==> src/rtl/knn_pkg.sv <==
// Shared types and sizing helpers for the KNN majority-vote stage.
package knn_pkg;

  typedef enum logic [1:0] {
    IDLE   = 2'd0,
    COUNT  = 2'd1,
    SELECT = 2'd2,
    DONE   = 2'd3
  } state_e;

  function automatic int num_classes(input int type_w);
    return 1 << type_w;
  endfunction

  function automatic int cnt_width(input int k);
    return $clog2(k + 1);
  endfunction

  function automatic int idx_width(input int k);
    return (k > 1) ? $clog2(k) : 1;
  endfunction

endpackage

==> src/rtl/knn_vote_argmax.sv <==
// Sequential argmax over per-class vote counts, one class per step.
// Ties go to the class whose first vote came from the nearer neighbour.
module knn_vote_argmax #(
  parameter int TYPE_W = 3,
  parameter int CNT_W  = 3,
  parameter int IDX_W  = 3
) (
  input  logic              clk,
  input  logic              rst,
  input  logic              clear,
  input  logic              step,
  input  logic [TYPE_W-1:0] cls,
  input  logic [CNT_W-1:0]  cnt,
  input  logic [IDX_W-1:0]  first_idx,
  output logic [TYPE_W-1:0] winner,
  output logic              found
);

  logic [CNT_W-1:0]  best_cnt_q, best_cnt_d;
  logic [IDX_W-1:0]  best_idx_q, best_idx_d;
  logic [TYPE_W-1:0] winner_q, winner_d;
  logic              found_q, found_d;
  logic              better;

  always_comb begin
    best_cnt_d = best_cnt_q;
    best_idx_d = best_idx_q;
    winner_d   = winner_q;
    found_d    = found_q;
    // Zero-count classes never qualify, so found stays low if nobody voted.
    better = (cnt != '0) &&
             (!found_q || (cnt > best_cnt_q) ||
              ((cnt == best_cnt_q) && (first_idx < best_idx_q)));
    if (clear) begin
      best_cnt_d = '0;
      best_idx_d = '0;
      winner_d   = '0;
      found_d    = 1'b0;
    end else if (step && better) begin
      best_cnt_d = cnt;
      best_idx_d = first_idx;
      winner_d   = cls;
      found_d    = 1'b1;
    end
  end

  always_ff @(posedge clk) begin
    if (!rst) begin
      best_cnt_q <= '0;
      best_idx_q <= '0;
      winner_q   <= '0;
      found_q    <= 1'b0;
    end else begin
      best_cnt_q <= best_cnt_d;
      best_idx_q <= best_idx_d;
      winner_q   <= winner_d;
      found_q    <= found_d;
    end
  end

  assign winner = winner_q;
  assign found  = found_q;

endmodule

==> src/rtl/knn_vote.sv <==
// Majority vote over the K nearest sorted neighbours; emits the winning class.
// Optional distance thresholding is enabled with `define KNN_DIST_THRESH_EN.
module knn_vote
  import knn_pkg::*;
#(
  parameter int L      = 4,
  parameter int W      = 16,
  parameter int TYPE_W = 3,
  parameter int K      = 5
) (
  input  logic                        clk,
  input  logic                        rst,
  input  logic                        valid_sort,
  input  logic [W*(1<<L)-1:0]         distance_array_sorted,
  input  logic [TYPE_W*(1<<L)-1:0]    type_array_sorted,
  input  logic [W-1:0]                dist_thresh,
  output logic [TYPE_W-1:0]           class_out,
  output logic                        class_valid,
  output logic                        no_match,
  output logic                        busy,
  output logic                        overrun
);

  localparam int N     = 1 << L;
  localparam int C     = num_classes(TYPE_W);
  localparam int CNT_W = cnt_width(K);
  localparam int IDX_W = idx_width(K);

  if ((K < 1) || (K > N)) begin : g_bad_k
    $error("knn_vote: K must satisfy 1 <= K <= N");
  end

  state_e            state_q, state_d;
  logic [IDX_W-1:0]  idx_q, idx_d;
  logic [TYPE_W-1:0] sel_q, sel_d;
  logic [CNT_W-1:0]  cnt_q   [C];
  logic [CNT_W-1:0]  cnt_d   [C];
  logic [IDX_W-1:0]  first_q [C];
  logic [IDX_W-1:0]  first_d [C];
  logic [TYPE_W-1:0] type_q  [K];
  logic [TYPE_W-1:0] type_d  [K];
  logic              elig_q  [K];
  logic              elig_d  [K];
  logic [TYPE_W-1:0] class_out_q, class_out_d;
  logic              class_valid_q, class_valid_d;
  logic              no_match_q, no_match_d;
  logic              overrun_q, overrun_d;
  logic [TYPE_W-1:0] cur_type;
  logic              am_clear, am_step, am_found;
  logic [TYPE_W-1:0] am_winner;
  logic              unused_inputs;

  // Only the first K entries matter; remaining bits are intentionally dropped.
  assign unused_inputs = ^{distance_array_sorted, dist_thresh, type_array_sorted};

  always_comb begin
    state_d       = state_q;
    idx_d         = idx_q;
    sel_d         = sel_q;
    cnt_d         = cnt_q;
    first_d       = first_q;
    type_d        = type_q;
    elig_d        = elig_q;
    class_out_d   = class_out_q;
    class_valid_d = 1'b0;
    no_match_d    = no_match_q;
    overrun_d     = valid_sort && (state_q != IDLE);
    am_clear      = 1'b0;
    am_step       = 1'b0;
    cur_type      = type_q[idx_q];

    unique case (state_q)
      IDLE: begin
        if (valid_sort) begin
          for (int i = 0; i < K; i++) begin
            type_d[i] = type_array_sorted[TYPE_W*i +: TYPE_W];
`ifdef KNN_DIST_THRESH_EN
            elig_d[i] = (distance_array_sorted[W*i +: W] <= dist_thresh);
`else
            elig_d[i] = 1'b1;
`endif
          end
          for (int c = 0; c < C; c++) begin
            cnt_d[c]   = '0;
            first_d[c] = '0;
          end
          idx_d    = '0;
          am_clear = 1'b1;
          state_d  = COUNT;
        end
      end
      COUNT: begin
        if (elig_q[idx_q]) begin
          if (cnt_q[cur_type] == '0) first_d[cur_type] = idx_q;
          cnt_d[cur_type] = cnt_q[cur_type] + CNT_W'(1);
        end
        idx_d = idx_q + IDX_W'(1);
        if (idx_q == IDX_W'(K - 1)) begin
          sel_d   = '0;
          state_d = SELECT;
        end
      end
      SELECT: begin
        am_step = 1'b1;
        sel_d   = sel_q + TYPE_W'(1);
        if (sel_q == TYPE_W'(C - 1)) state_d = DONE;
      end
      DONE: begin
        class_valid_d = 1'b1;
        class_out_d   = am_found ? am_winner : '0;
`ifdef KNN_DIST_THRESH_EN
        no_match_d    = !am_found;
`else
        no_match_d    = 1'b0;
`endif
        state_d       = IDLE;
      end
      default: state_d = IDLE;
    endcase
  end

  knn_vote_argmax #(
    .TYPE_W (TYPE_W),
    .CNT_W  (CNT_W),
    .IDX_W  (IDX_W)
  ) u_argmax (
    .clk       (clk),
    .rst       (rst),
    .clear     (am_clear),
    .step      (am_step),
    .cls       (sel_q),
    .cnt       (cnt_q[sel_q]),
    .first_idx (first_q[sel_q]),
    .winner    (am_winner),
    .found     (am_found)
  );

  always_ff @(posedge clk) begin
    if (!rst) begin
      state_q       <= IDLE;
      idx_q         <= '0;
      sel_q         <= '0;
      cnt_q         <= '{default: '0};
      first_q       <= '{default: '0};
      class_out_q   <= '0;
      class_valid_q <= 1'b0;
      no_match_q    <= 1'b0;
      overrun_q     <= 1'b0;
    end else begin
      state_q       <= state_d;
      idx_q         <= idx_d;
      sel_q         <= sel_d;
      cnt_q         <= cnt_d;
      first_q       <= first_d;
      class_out_q   <= class_out_d;
      class_valid_q <= class_valid_d;
      no_match_q    <= no_match_d;
      overrun_q     <= overrun_d;
    end
  end

  // Captured neighbour data needs no reset: it is always rewritten before use.
  always_ff @(posedge clk) begin
    type_q <= type_d;
    elig_q <= elig_d;
  end

  assign class_out   = class_out_q;
  assign class_valid = class_valid_q;
  assign no_match    = no_match_q;
  assign busy        = (state_q != IDLE);
  assign overrun     = overrun_q;

endmodule

==> config.mk <==
export PLATFORM = asap7
export DESIGN_NAME = knn_vote
export DESIGN_NICKNAME = d
export VERILOG_FILES = /design/src/rtl/knn_pkg.sv /design/src/rtl/knn_vote_argmax.sv /design/src/rtl/knn_vote.sv
export SDC_FILE = /design/constraint.sdc
export NUM_CORES = 1
export LEC_CHECK = 0
export BUFFER_PORTS_ARGS = -buffer_cell BUFx2_ASAP7_75t_R
export CORE_AREA = 1 1 14.7 16.3
export CORNER = BC
export CTS_BUF_LIST = BUFx4_ASAP7_75t_R
export DETAILED_ROUTE_END_ITERATION = 10
export DIE_AREA = 0 0 15.7 17.3
export PLACE_DENSITY = 0.83
export SLEW_MARGIN = 5
export SYNTH_ARGS = -nofsm -noshare
export SYNTH_HDL_FRONTEND = slang
export SYNTH_SLANG_ARGS = --single-unit
==> constraint.sdc <==
# times in ps, capacitances in fF
create_clock -name clk -period 840 [get_ports clk]
set_input_delay 126 -clock clk [delete_from_list [all_inputs] [get_ports clk]]
set_output_delay 126 -clock clk [all_outputs]
set_load 2 [all_outputs]
After elaboration in Yosys (flattened, before gate mapping)
Memory sizes are Yosys's and may differ from the RTL's.
Index checks and enable logic that the tools add are counted.

operators by class
  add/subtract/negate cells = 3
  order comparisons = 6
  equal/unequal tests = 11
  multiplexer cells = 37
  bitwise operators = 4
  reduce and logical (&&, ||, !) cells = 21

operators by type and width
  operator                                                   number
  2-to-1 mux 24 bit                                          4
  one-hot mux 24 bit (2 select lines)                        2
  bitwise mux 24 bit                                         2
  binary-select mux 3 bit (select 3 bit)                     4
  2-to-1 mux 3 bit                                           12
  greater-or-equal comparator 4 bit (second input constant)  3
  NOT 3 -> 4 bit                                             3
  one-hot mux 3 bit (2 select lines)                         2
  inequality test 2 bit (second input constant)              5
  adder 3 x 1 -> 3 bit (second input constant)               3
  demux 3 bit (select 3 bit)                                 1
  one-hot mux 2 bit (4 select lines)                         1
  equality test 3 bit (second input constant)                2
  2-to-1 mux 1 bit                                           6
  2-to-1 mux 2 bit                                           3
  AND reduction 2 bit                                        3
  AND reduction 3 bit                                        2
  nonzero test 2 bit                                         3
  logical AND 1 bit                                          5
  equality test 2 bit (second input constant)                2
  < comparator 4 x 1 -> 1 bit (second input constant)        1
  AND reduction 4 bit                                        1
  equality test 3 bit                                        1
  > comparator 3 bit                                         1
  9 further kinds                                            10

storage, ports and cells
  flip-flop bits (word level) = 86
  ROM bits = 8
  input bits = 323
  output and inout bits = 7
  word-level logic and storage cells = 114
  memories = 1

memory list
  name             depth  bits a word  rd ports  clocked after memory_dff  write ports  line            text
  (no name shown)  8      1            1         0                         0            knn_vote.sv:93  if (elig_q[idx_q]) begin

Longest topological paths before layout
Gate-level depths: netlist of the first run.

  depth after elaboration = 13
  gate-level depth with buffers = 12
  depth with buffers taken out = 8

Cells and area by module
A second synthesis of the first run with hierarchy kept.

unflattened totals
  cell total of the unflattened synthesis = 639
  area, all modules = 77.974 sq um

by module, submodules not included
  module           times used  cells an instance  area each (sq um)  sequential area each (sq um)
  knn_vote         1           547                65.304             22.162
  knn_vote_argmax  1           92                 12.670             2.916

Worst setup path before layout of the first run
OpenSTA, ideal clock, no wires.

  kind = register to register
  from = reg sel_q[0]
  to = reg u_argmax.best_cnt_q[2]
  library setup time = 9.0 ps
  arrival = 271.0 ps
  required time = 831.0 ps
  slack = 560.0 ps
  cell stages (with the launch flop) = 11
  buffers on the path = 2
  clock period less this slack = 280.0 ps
  cell sequence = DFFHQNx1 > BUFx2 > NAND2x1 > OA211x2 > OR3x2 > AO21x2 > OA211x2 > OR4x1 > BUFx6f > AO32x1 > OR3x1

on the way
  longest elaborated chain between the ends = 9
  elaborated cells between the ends (all ways) = 16
  those cells by class = order compare: 2; eq/ne: 1; mux: 6; bitwise: 1; reduce/logical: 6

ends and longest elaborated chain
  what                                                              line                                          text
  from (decl)                                                       knn_vote.sv:35                                logic [TYPE_W-1:0] sel_q, sel_d;
  from (signal assigned)                                            knn_vote.sv:152                               sel_q <= sel_d;
  NOT 3 -> 4 bit (implied by the code) *                            knn_vote.sv:132, knn_vote.sv:133
  binary-select mux 3 bit (select 3 bit), on equally long branches  knn_vote.sv:132, knn_vote.sv:133
  2-to-1 mux 3 bit, on equally long branches (2 in a row)           knn_vote.sv:132, knn_vote.sv:133
  > comparator 3 bit (tied with other cells)                        knn_vote_argmax.sv:32                         (!found_q || (cnt > best_cnt_q) ||
  logical OR 1 bit / logical AND 1 bit (equally long branches)      knn_vote_argmax.sv:32, knn_vote_argmax.sv:33
  logical OR 1 bit                                                  knn_vote_argmax.sv:32
  logical AND 1 bit                                                 knn_vote_argmax.sv:31                         better = (cnt != '0) &&
  logical AND 1 bit                                                 knn_vote_argmax.sv:39                         end else if (step && better) begin
  to (signal assigned)                                              knn_vote_argmax.sv:54                         best_cnt_q <= best_cnt_d;
  to (decl)                                                         knn_vote_argmax.sv:19                         logic [CNT_W-1:0] best_cnt_q, best_cnt_d;

Every way passes the cells marked *; elsewhere a longest branch is shown, timed or not. The select of a mux whose other input is x is not followed.
A chain may end at the register's enable or synchronous reset.

Final worst setup path of the first run
  from = reg idx_q[2]
  to = reg first_q[23] (netlist bit)

on the way
  longest elaborated chain between the ends = 13
  elaborated cells between the ends (all ways) = 24
  those cells by class = order compare: 2; eq/ne: 2; mux: 14; bitwise: 2; reduce/logical: 3; memory: 1

ends and longest elaborated chain
  what                                                                                                           line                            text
  from (decl)                                                                                                    knn_vote.sv:34                  logic [IDX_W-1:0] idx_q, idx_d;
  from (signal assigned)                                                                                         knn_vote.sv:151                 idx_q <= idx_d;
  NOT 3 -> 4 bit (implied by the code)                                                                           knn_vote.sv:70, knn_vote.sv:93
  binary-select mux 3 bit (select 3 bit)                                                                         knn_vote.sv:70                  cur_type = type_q[idx_q];
  2-to-1 mux 3 bit (implied by the code) (2 in a row)                                                            knn_vote.sv:70
  NOT 3 -> 4 bit (implied by the code)                                                                           knn_vote.sv:94                  if (cnt_q[cur_type] == '0) first_d[cur_type] = idx_q;
  greater-or-equal comparator 4 bit (implied by the code) / < comparator 4 x 1 -> 1 bit (equally long branches)  knn_vote.sv:94
  logical AND 1 bit (implied by the code)                                                                        knn_vote.sv:94
  2-to-1 mux 3 bit (implied by the code)                                                                         knn_vote.sv:94
  demux 3 bit (select 3 bit)                                                                                     knn_vote.sv:94
  bitwise mux 24 bit                                                                                             knn_vote.sv:94
  2-to-1 mux 24 bit                                                                                              knn_vote.sv:94
  2-to-1 mux 24 bit                                                                                              knn_vote.sv:93
  one-hot mux 24 bit (2 select lines)                                                                            knn_vote.sv:72                  unique case (state_q)
  to (signal assigned)                                                                                           knn_vote.sv:154                 first_q <= first_d;
  to (decl)                                                                                                      knn_vote.sv:38                  logic [IDX_W-1:0] first_q [C];

Parallel ways exist; a longest one is shown, timed or not. The select of a mux whose other input is x is not followed.

==> impl_metrics.env, run 1 <==
export IMPL_status="finished, final reports clean"
export IMPL_finalPower_uw=391.1
export IMPL_max_slew_margin=0.4698
export IMPL_grt_start_max_net_pins=52
export IMPL_final_max_slew_violation_count=0
export IMPL_global_route_congestion_overflow_total=0
export IMPL_port_buffer_count=23
export IMPL_combinational_family_with_the_most_area_after_synthesis="compound AO/OA/AOI/OAI gates"
export IMPL_post_route_cell_area_um2=91.94
export IMPL_synth_lib_cells_used_distinct=51
export IMPL_path_class="flip-flop to flip-flop"
export IMPL_ctsLongestPathBuffers=2
export IMPL_synth_xor_xnor_area_share=0.003528
export IMPL_element_type_at_the_critical_path_end="flip-flop"
export IMPL_worst_slack_ps=417.0
export IMPL_synthesis_area_per_instance_um2=0.1235
export IMPL_timing_critical_path_from_type="flip-flop"
export IMPL_via_density=8.391
export IMPL_ys_ff_latch=86
export IMPL_post_synth_fa_ha_maj_area_fraction=0.001443
export IMPL_timing_critical_path_cells="INVx5 -> AND3x1 -> AO221x1 -> OR4x1 -> AND4x2 -> AO33x2 -> AND3x2 -> AO32x1"
export IMPL_path_buf_inv=1
export IMPL_cts_hold_fix_buffers=0
export IMPL_ir_worst_vdd_v=0.001118
export IMPL_core_rowCount=56
export IMPL_die_width_um=15.70
export IMPL_cts_htree_levels=3
export IMPL_synth_async_reset_ratio=0
export IMPL_finalHoldViolCount=0
export IMPL_grt_pass1_vias=6015
export IMPL_post_synth_and_or_nand_nor_area_fraction=0.2786
export IMPL_detailroute_via_count=6914
export IMPL_clock_skew_ps=4.234
export IMPL_post_dp_hpwl_um=1301
export IMPL_postLayoutCoreUtil=0.4451
export IMPL_min_delay_path_class="flip-flop to flip-flop"
export IMPL_placement_setup_worst_slack_ps=428.4
export IMPL_cts_sinks=86
export IMPL_worst_path_max_delay_cell="DFFHQNx1_ASAP7_75t_R"
export IMPL_synth_seq_area_share=0.2759
export IMPL_pin_count=330
export IMPL_path_max_fanout=28
export IMPL_post_cts_resize_count=0
export IMPL_synth_compound_gate_area_share=0.3374
export IMPL_drive_above_1_share=0.3118
export IMPL_mappedNetlistArea_um2=90.91
export IMPL_rsz0062_at_grt="no"
export IMPL_max_cap_violations=0
export IMPL_clk_latency_ps=51
export IMPL_finalHoldWorstSlack_ps=43.15
export IMPL_cts_inserted_buffers=9
export IMPL_period_minus_slack_ps=423.0
export IMPL_core_region_area_um2=206.6
export IMPL_grt_use_total=0.08432
export IMPL_ant_nets=0
export IMPL_timing_fmax_ghz=2.364
export IMPL_cts_root_buf="BUFx4_ASAP7_75t_R"
export IMPL_max_slew_worst_pin_slew_ps=169.7
export IMPL_dp_cells=808
export IMPL_tritoncts="built"
export IMPL_drt_drc_violations_left=0
export IMPL_floorplan_die_area_um2=271.6
export IMPL_synthCells=736
export IMPL_num_antenna_cells=0
export IMPL_pwr_dens_nw_per_um2=4254
export IMPL_post_cts_setup_buffers=0
export IMPL_clk_pin_slew_ps=20
export IMPL_placement_cell_area_um2=90.22
export IMPL_yosys_warnings=1
export IMPL_route_detailed_wl_per_inst_um=2.280
export IMPL_total_of_endpoints_with_negative_setup_slack_in_the_final_report=0
export IMPL_routabilityCongestion=0.5761
export IMPL_grt_pass1_wl_um=2991
export IMPL_dr_pass1_iters=4
export IMPL_timing_critical_path_arrival_ps=465
export IMPL_areaGrowthSynthToFinish_pct=1.139
export IMPL_fillCellCount=991
export IMPL_routed_wl_um=1879
export IMPL_post_route_period_util=0.5036
export IMPL_yosys_most_used_dff="DFFHQNx1_ASAP7_75t_R"
export IMPL_fin_tns_setup_ps=0
export IMPL_timing_critical_path_max_delay_family="simple AND/OR/NAND/NOR gates"
export IMPL_die_h_um=17.30
export IMPL_mappedNetlistNets=1059
export IMPL_initial_utilization=0.4401
export IMPL_total_leakage_power_nw=57.94
export IMPL_worstPathRequired_ps=882
export IMPL_drt_initial_drc_count=311
export IMPL_layoutNonFillerInstCount=824
export IMPL_critPathMaxStageDelay_ps=100
export IMPL_final_nets=1030
==> kinds of logic (layout without fill, tap and decap cells) <==
family                   after synthesis  count (layout)
AND/OR/NAND/NOR                      271             271
AO/OA/AOI/OAI                        232             232
buffers and inverters                143             119
flip-flops                            86              86
XOR/XNOR                               2               2
adder cells (fa/ha/maj)                1               1
other                                  1               1
==> registers in the layout, indices dropped and copies added, names as in the netlist, 2 cells and up <==
signal	count
first_q	24
sel_q	3
u_argmax.winner	3
u_argmax.best_cnt_q	3
u_argmax.best_idx_q	3
type_q	15
idx_q	3
class_out	3
cnt_q	24
state_q	2
==> power breakdown <==
group	leakage (nW)	switching, mW	internal (mW)
combinational	42.8	0.0779	0.0530
clock	1.12	0.0606	0.0310
sequential	14.0	0.00657	0.162
total	57.9	0.145	0.246
==> worst paths after layout <==
path / startpoint / cells past startpoint / slack, ps / end
min reg2reg: first_q[17]$_SDFFE_PN0P_ / 2 / 43 / first_q[17]$_SDFFE_PN0P_
max reg2reg: idx_q[2]$_SDFFE_PN0P_ / 8 / 417 / first_q[23]$_SDFFE_PN0P_
max: idx_q[2]$_SDFFE_PN0P_ / 8 / 417 / first_q[23]$_SDFFE_PN0P_
min: first_q[17]$_SDFFE_PN0P_ / 2 / 43 / first_q[17]$_SDFFE_PN0P_
==> placed cells by master, fill, tap and decap left out, types with 2 or more instances in the layout <==
master	count
BUFx3_ASAP7_75t_R	2
AO22x2_ASAP7_75t_R	21
INVx5_ASAP7_75t_R	4
OA21x2_ASAP7_75t_R	19
AO32x1_ASAP7_75t_R	18
AO211x2_ASAP7_75t_R	3
AO21x1_ASAP7_75t_R	43
AND4x1_ASAP7_75t_R	18
NAND2x1_ASAP7_75t_R	48
XNOR2x2_ASAP7_75t_R	2
AND5x1_ASAP7_75t_R	3
OR2x2_ASAP7_75t_R	4
AND3x2_ASAP7_75t_R	3
OA211x2_ASAP7_75t_R	44
AO31x2_ASAP7_75t_R	12
AOI22x1_ASAP7_75t_R	3
NOR3x1_ASAP7_75t_R	7
AOI221x1_ASAP7_75t_R	12
OAI21x1_ASAP7_75t_R	8
AND2x2_ASAP7_75t_R	55
BUFx2_ASAP7_75t_R	23
OR4x1_ASAP7_75t_R	17
AO22x1_ASAP7_75t_R	2
OR3x1_ASAP7_75t_R	31
OR3x2_ASAP7_75t_R	2
AND3x1_ASAP7_75t_R	62
OR5x1_ASAP7_75t_R	3
AOI211x1_ASAP7_75t_R	12
INVx1_ASAP7_75t_R	75
BUFx4_ASAP7_75t_R	9
DFFHQNx1_ASAP7_75t_R	86
INVx2_ASAP7_75t_R	4
AO221x1_ASAP7_75t_R	23
AOI21x1_ASAP7_75t_R	5
NOR2x1_ASAP7_75t_R	12
AND2x4_ASAP7_75t_R	3
==> Yosys cell counts (4+ instances only) <==
library cell	count	share of area
BUFx2_ASAP7_75t_R	46	0.037
DFFHQNx1_ASAP7_75t_R	86	0.28
AO21x1_ASAP7_75t_R	43	0.041
AOI21x1_ASAP7_75t_R	5	0.0064
AO22x2_ASAP7_75t_R	21	0.034
AND4x1_ASAP7_75t_R	18	0.020
NOR3x1_ASAP7_75t_R	7	0.012
OR2x2_ASAP7_75t_R	4	0.0038
OA211x2_ASAP7_75t_R	44	0.056
INVx1_ASAP7_75t_R	75	0.036
NOR2x1_ASAP7_75t_R	12	0.012
OR3x1_ASAP7_75t_R	31	0.030
AO221x1_ASAP7_75t_R	23	0.037
OA21x2_ASAP7_75t_R	19	0.021
BUFx3_ASAP7_75t_R	7	0.0067
OR4x1_ASAP7_75t_R	17	0.019
OAI21x1_ASAP7_75t_R	8	0.010
AOI221x1_ASAP7_75t_R	12	0.027
NAND2x1_ASAP7_75t_R	48	0.046
AO32x1_ASAP7_75t_R	18	0.023
AND3x1_ASAP7_75t_R	62	0.060
AO31x2_ASAP7_75t_R	12	0.031
AOI211x1_ASAP7_75t_R	12	0.023
BUFx6f_ASAP7_75t_R	10	0.016
AND2x2_ASAP7_75t_R	55	0.053
==> tightest hold or removal path: stages, from the launching register on <==
cell,delay (ps)
DFFHQNx1_ASAP7_75t_R,36
INVx1_ASAP7_75t_R,6
AO22x2_ASAP7_75t_R,14
==> final cells by class <==
| class | count | area [µm²] | share of cell area |
|---|---|---|---|
| clock buffers | 9 | 0.9185 | 0.009990 |
| clock inverters | 7 | 0.8019 | 0.008722 |
| inverters | 78 | 3.528 | 0.03838 |
| multi-input cells | 506 | 56.45 | 0.6140 |
| flip-flops and latches | 86 | 25.08 | 0.2728 |
| well taps | 112 | 3.266 | 0.03552 |
| tie cells | 1 | 0.04374 | 0.0004757 |
| repair buffers | 25 | 1.852 | 0.02014 |
==> per-layer routing <==
metal  routed length [µm]  vias up  GRT usage
M1                      -     2653          -
M2                    670     3731     0.1917
M3                    973      478     0.1775
M4                    193       52    0.01528
M5                     42        0    0.02285
M6                      0        0          0
M7                      0        -          0
Note: power is estimated with default switching activity, not from simulation.
==> run 2, diff against run 1 <==
Settings changed: PLACE_DENSITY 0.83 to 0.86.
Clock period 840 ps to 359 ps, I/O delays scaled along.
==> run 2 against run 1 <==
  * Clock power up 140%
  * Hold slack lost 30 ps
  * Count of clock-buffer cells in the layout unchanged
  * Routed wire length increased by 1.1%
  * First-iteration DRC count grew 5.1%
  * Sequential share of layout area is 0.48 points lower
==> impl_metrics.env, run 2 (synthesized netlist as in run 1, its figures left out) <==
export IMPL_status="finished, final reports clean"
export IMPL_detailroute_via_count=7091
export IMPL_post_route_cell_area_um2=93.57
export IMPL_post_route_period_util=0.9145
export IMPL_finalHoldViolCount=0
export IMPL_core_rowCount=56
export IMPL_cts_sinks=86
export IMPL_routed_wl_um=1900
export IMPL_worst_path_max_delay_cell="DFFHQNx1_ASAP7_75t_R"
export IMPL_cts_inserted_buffers=9
export IMPL_total_of_endpoints_with_negative_setup_slack_in_the_final_report=0
export IMPL_global_route_congestion_overflow_total=0
export IMPL_timing_critical_path_arrival_ps=371
export IMPL_route_detailed_wl_per_inst_um=2.259
export IMPL_cts_hold_fix_buffers=0
export IMPL_drive_above_1_share=0.3278
export IMPL_min_delay_path_class="primary input to flip-flop"
export IMPL_post_cts_setup_buffers=0
export IMPL_ctsLongestPathBuffers=2
export IMPL_path_class="flip-flop to flip-flop"
export IMPL_rsz0062_at_grt="no"
export IMPL_ff2ff_setup_slack_ps=31
export IMPL_mostFrequentLayoutCells="86 x DFFHQNx1_ASAP7_75t_R, 75 x INVx1_ASAP7_75t_R, 62 x AND3x1_ASAP7_75t_R"
export IMPL_final_max_slew_violation_count=0
export IMPL_period_minus_slack_ps=328.3
export IMPL_pin_count=330
export IMPL_timing_critical_path_from_type="flip-flop"
export IMPL_post_cts_resize_count=0
export IMPL_pwr_dens_nw_per_um2=9894
export IMPL_final_nets=1047
export IMPL_worstPathRequired_ps=401
export IMPL_max_cap_violations=0
export IMPL_initial_utilization=0.4401
export IMPL_clock_skew_ps=4.567
export IMPL_element_type_at_the_critical_path_end="flip-flop"
export IMPL_post_dp_hpwl_um=1358
export IMPL_reg_largest_list="cnt_q: 24 flops, first_q: 24 flops, type_q: 15 flops"
export IMPL_die_h_um=17.30
export IMPL_die_width_um=15.70
export IMPL_clk_latency_ps=51
export IMPL_grt_start_max_net_pins=50
export IMPL_routabilityCongestion=0.5692
export IMPL_critPathMaxStageDelay_ps=46
export IMPL_drt_initial_drc_count=327
export IMPL_dr_pass1_iters=4
export IMPL_path_max_fanout=49
export IMPL_grt_pass1_wl_um=3010
export IMPL_floorplan_die_area_um2=271.6
export IMPL_clk_pin_slew_ps=23
export IMPL_tritoncts="built"
export IMPL_cts_root_buf="BUFx4_ASAP7_75t_R"
export IMPL_total_leakage_power_nw=59.93
export IMPL_cts_htree_levels=3
export IMPL_via_density=8.432
export IMPL_core_region_area_um2=206.6
export IMPL_port_buffer_count=23
export IMPL_num_antenna_cells=0
export IMPL_timing_critical_path_cells="BUFx6f -> INVx2 -> OAI21x1 -> BUFx6f -> AO22x1 -> OR5x1 -> AND4x2 -> AO33x2 -> AND3x1 -> AO22x2"
export IMPL_cp_common_cell="BUFx6f_ASAP7_75t_R"
export IMPL_drt_drc_violations_left=0
export IMPL_ir_worst_vdd_v=0.002672
export IMPL_grt_use_total=0.08443
export IMPL_areaGrowthSynthToFinish_pct=2.935
export IMPL_max_slew_worst_pin_slew_ps=151.4
export IMPL_fin_tns_setup_ps=0
export IMPL_ant_nets=0
export IMPL_timing_fmax_ghz=3.046
export IMPL_mostFrequentLayoutCell="DFFHQNx1_ASAP7_75t_R"
export IMPL_grt_pass1_vias=6114
export IMPL_max_slew_margin=0.5267
export IMPL_placement_cell_area_um2=91.82
==> run 2: changes by cell type in the layout (fill, tap and decap cells not counted), sizes merged <==
cell,change
BUF,+17
==> run 2: final cells by class <==
class | count | area [µm²]
fillers | 938 | 113.0
multi-input cells | 506 | 56.45
flip-flops and latches | 86 | 25.08
inverters | 78 | 3.528
repair buffers | 42 | 3.455
well taps | 112 | 3.266
clock buffers | 9 | 0.9185
clock inverters | 7 | 0.8311
tie cells | 1 | 0.04374
==> run 2: final timing paths <==
kind,start,endpoint,cells after the start
max,idx_q[0]$_SDFFE_PN0P_,first_q[14]$_SDFFE_PN0P_,10
min,type_array_sorted[0],type_q[12]$_DFFE_PP_,2
max reg2reg,idx_q[0]$_SDFFE_PN0P_,first_q[14]$_SDFFE_PN0P_,10
min reg2reg,first_q[2]$_SDFFE_PN0P_,first_q[2]$_SDFFE_PN0P_,2
==> run 2: layer usage <==
layer  share of wire  vias to the layer above  GRT usage  wire [µm]
M7            0.0011                        -  0.0008359          2
M6            0.0011                        2  0.0002326          2
M5             0.026                        5    0.02300         49
M4              0.11                       50    0.01484        217
M3              0.52                      559     0.1755        987
M2              0.34                     3788     0.1943        640
M1                 -                     2687          -          -
==> run 2: per-stage QoR <==
| stage | instances | utilization | setup WS [ps] | total power, mW | hold slack, ps |
|---|---|---|---|---|---|
| floorplan | 736 | - | 78.98 | 0.6970 | 41.94 |
| CTS | 841 | 0.4530 | 34.75 | 0.9228 | 12.56 |
| finish | 841 | 0.4530 | 30.70 | 0.9258 | 13.45 |
| global placement | 825 | 0.4445 | 35.11 | 0.7163 | 42.84 |
| detailed placement | 825 | 0.4445 | 33.02 | 0.7188 | 43.14 |
| global route | 841 | 0.4530 | 24.51 | 0.9487 | 10.22 |
==> run 2: worst max-delay path: cells and delay by family (launching register included) <==
| kind | cells | cell delay (ps) |
|---|---|---|
| compound gates | 4 | 100 |
| simple gates | 3 | 81 |
| buf+inv | 3 | 62 |
| flops | 1 | 46 |
==> run 2: report_power, final <==
part	internal [mW]	switching [mW]	total (mW)
Combinational	0.131	0.190	0.321
Clock	0.0732	0.143	0.216
Sequential	0.379	0.0101	0.389
Total	0.583	0.343	0.926
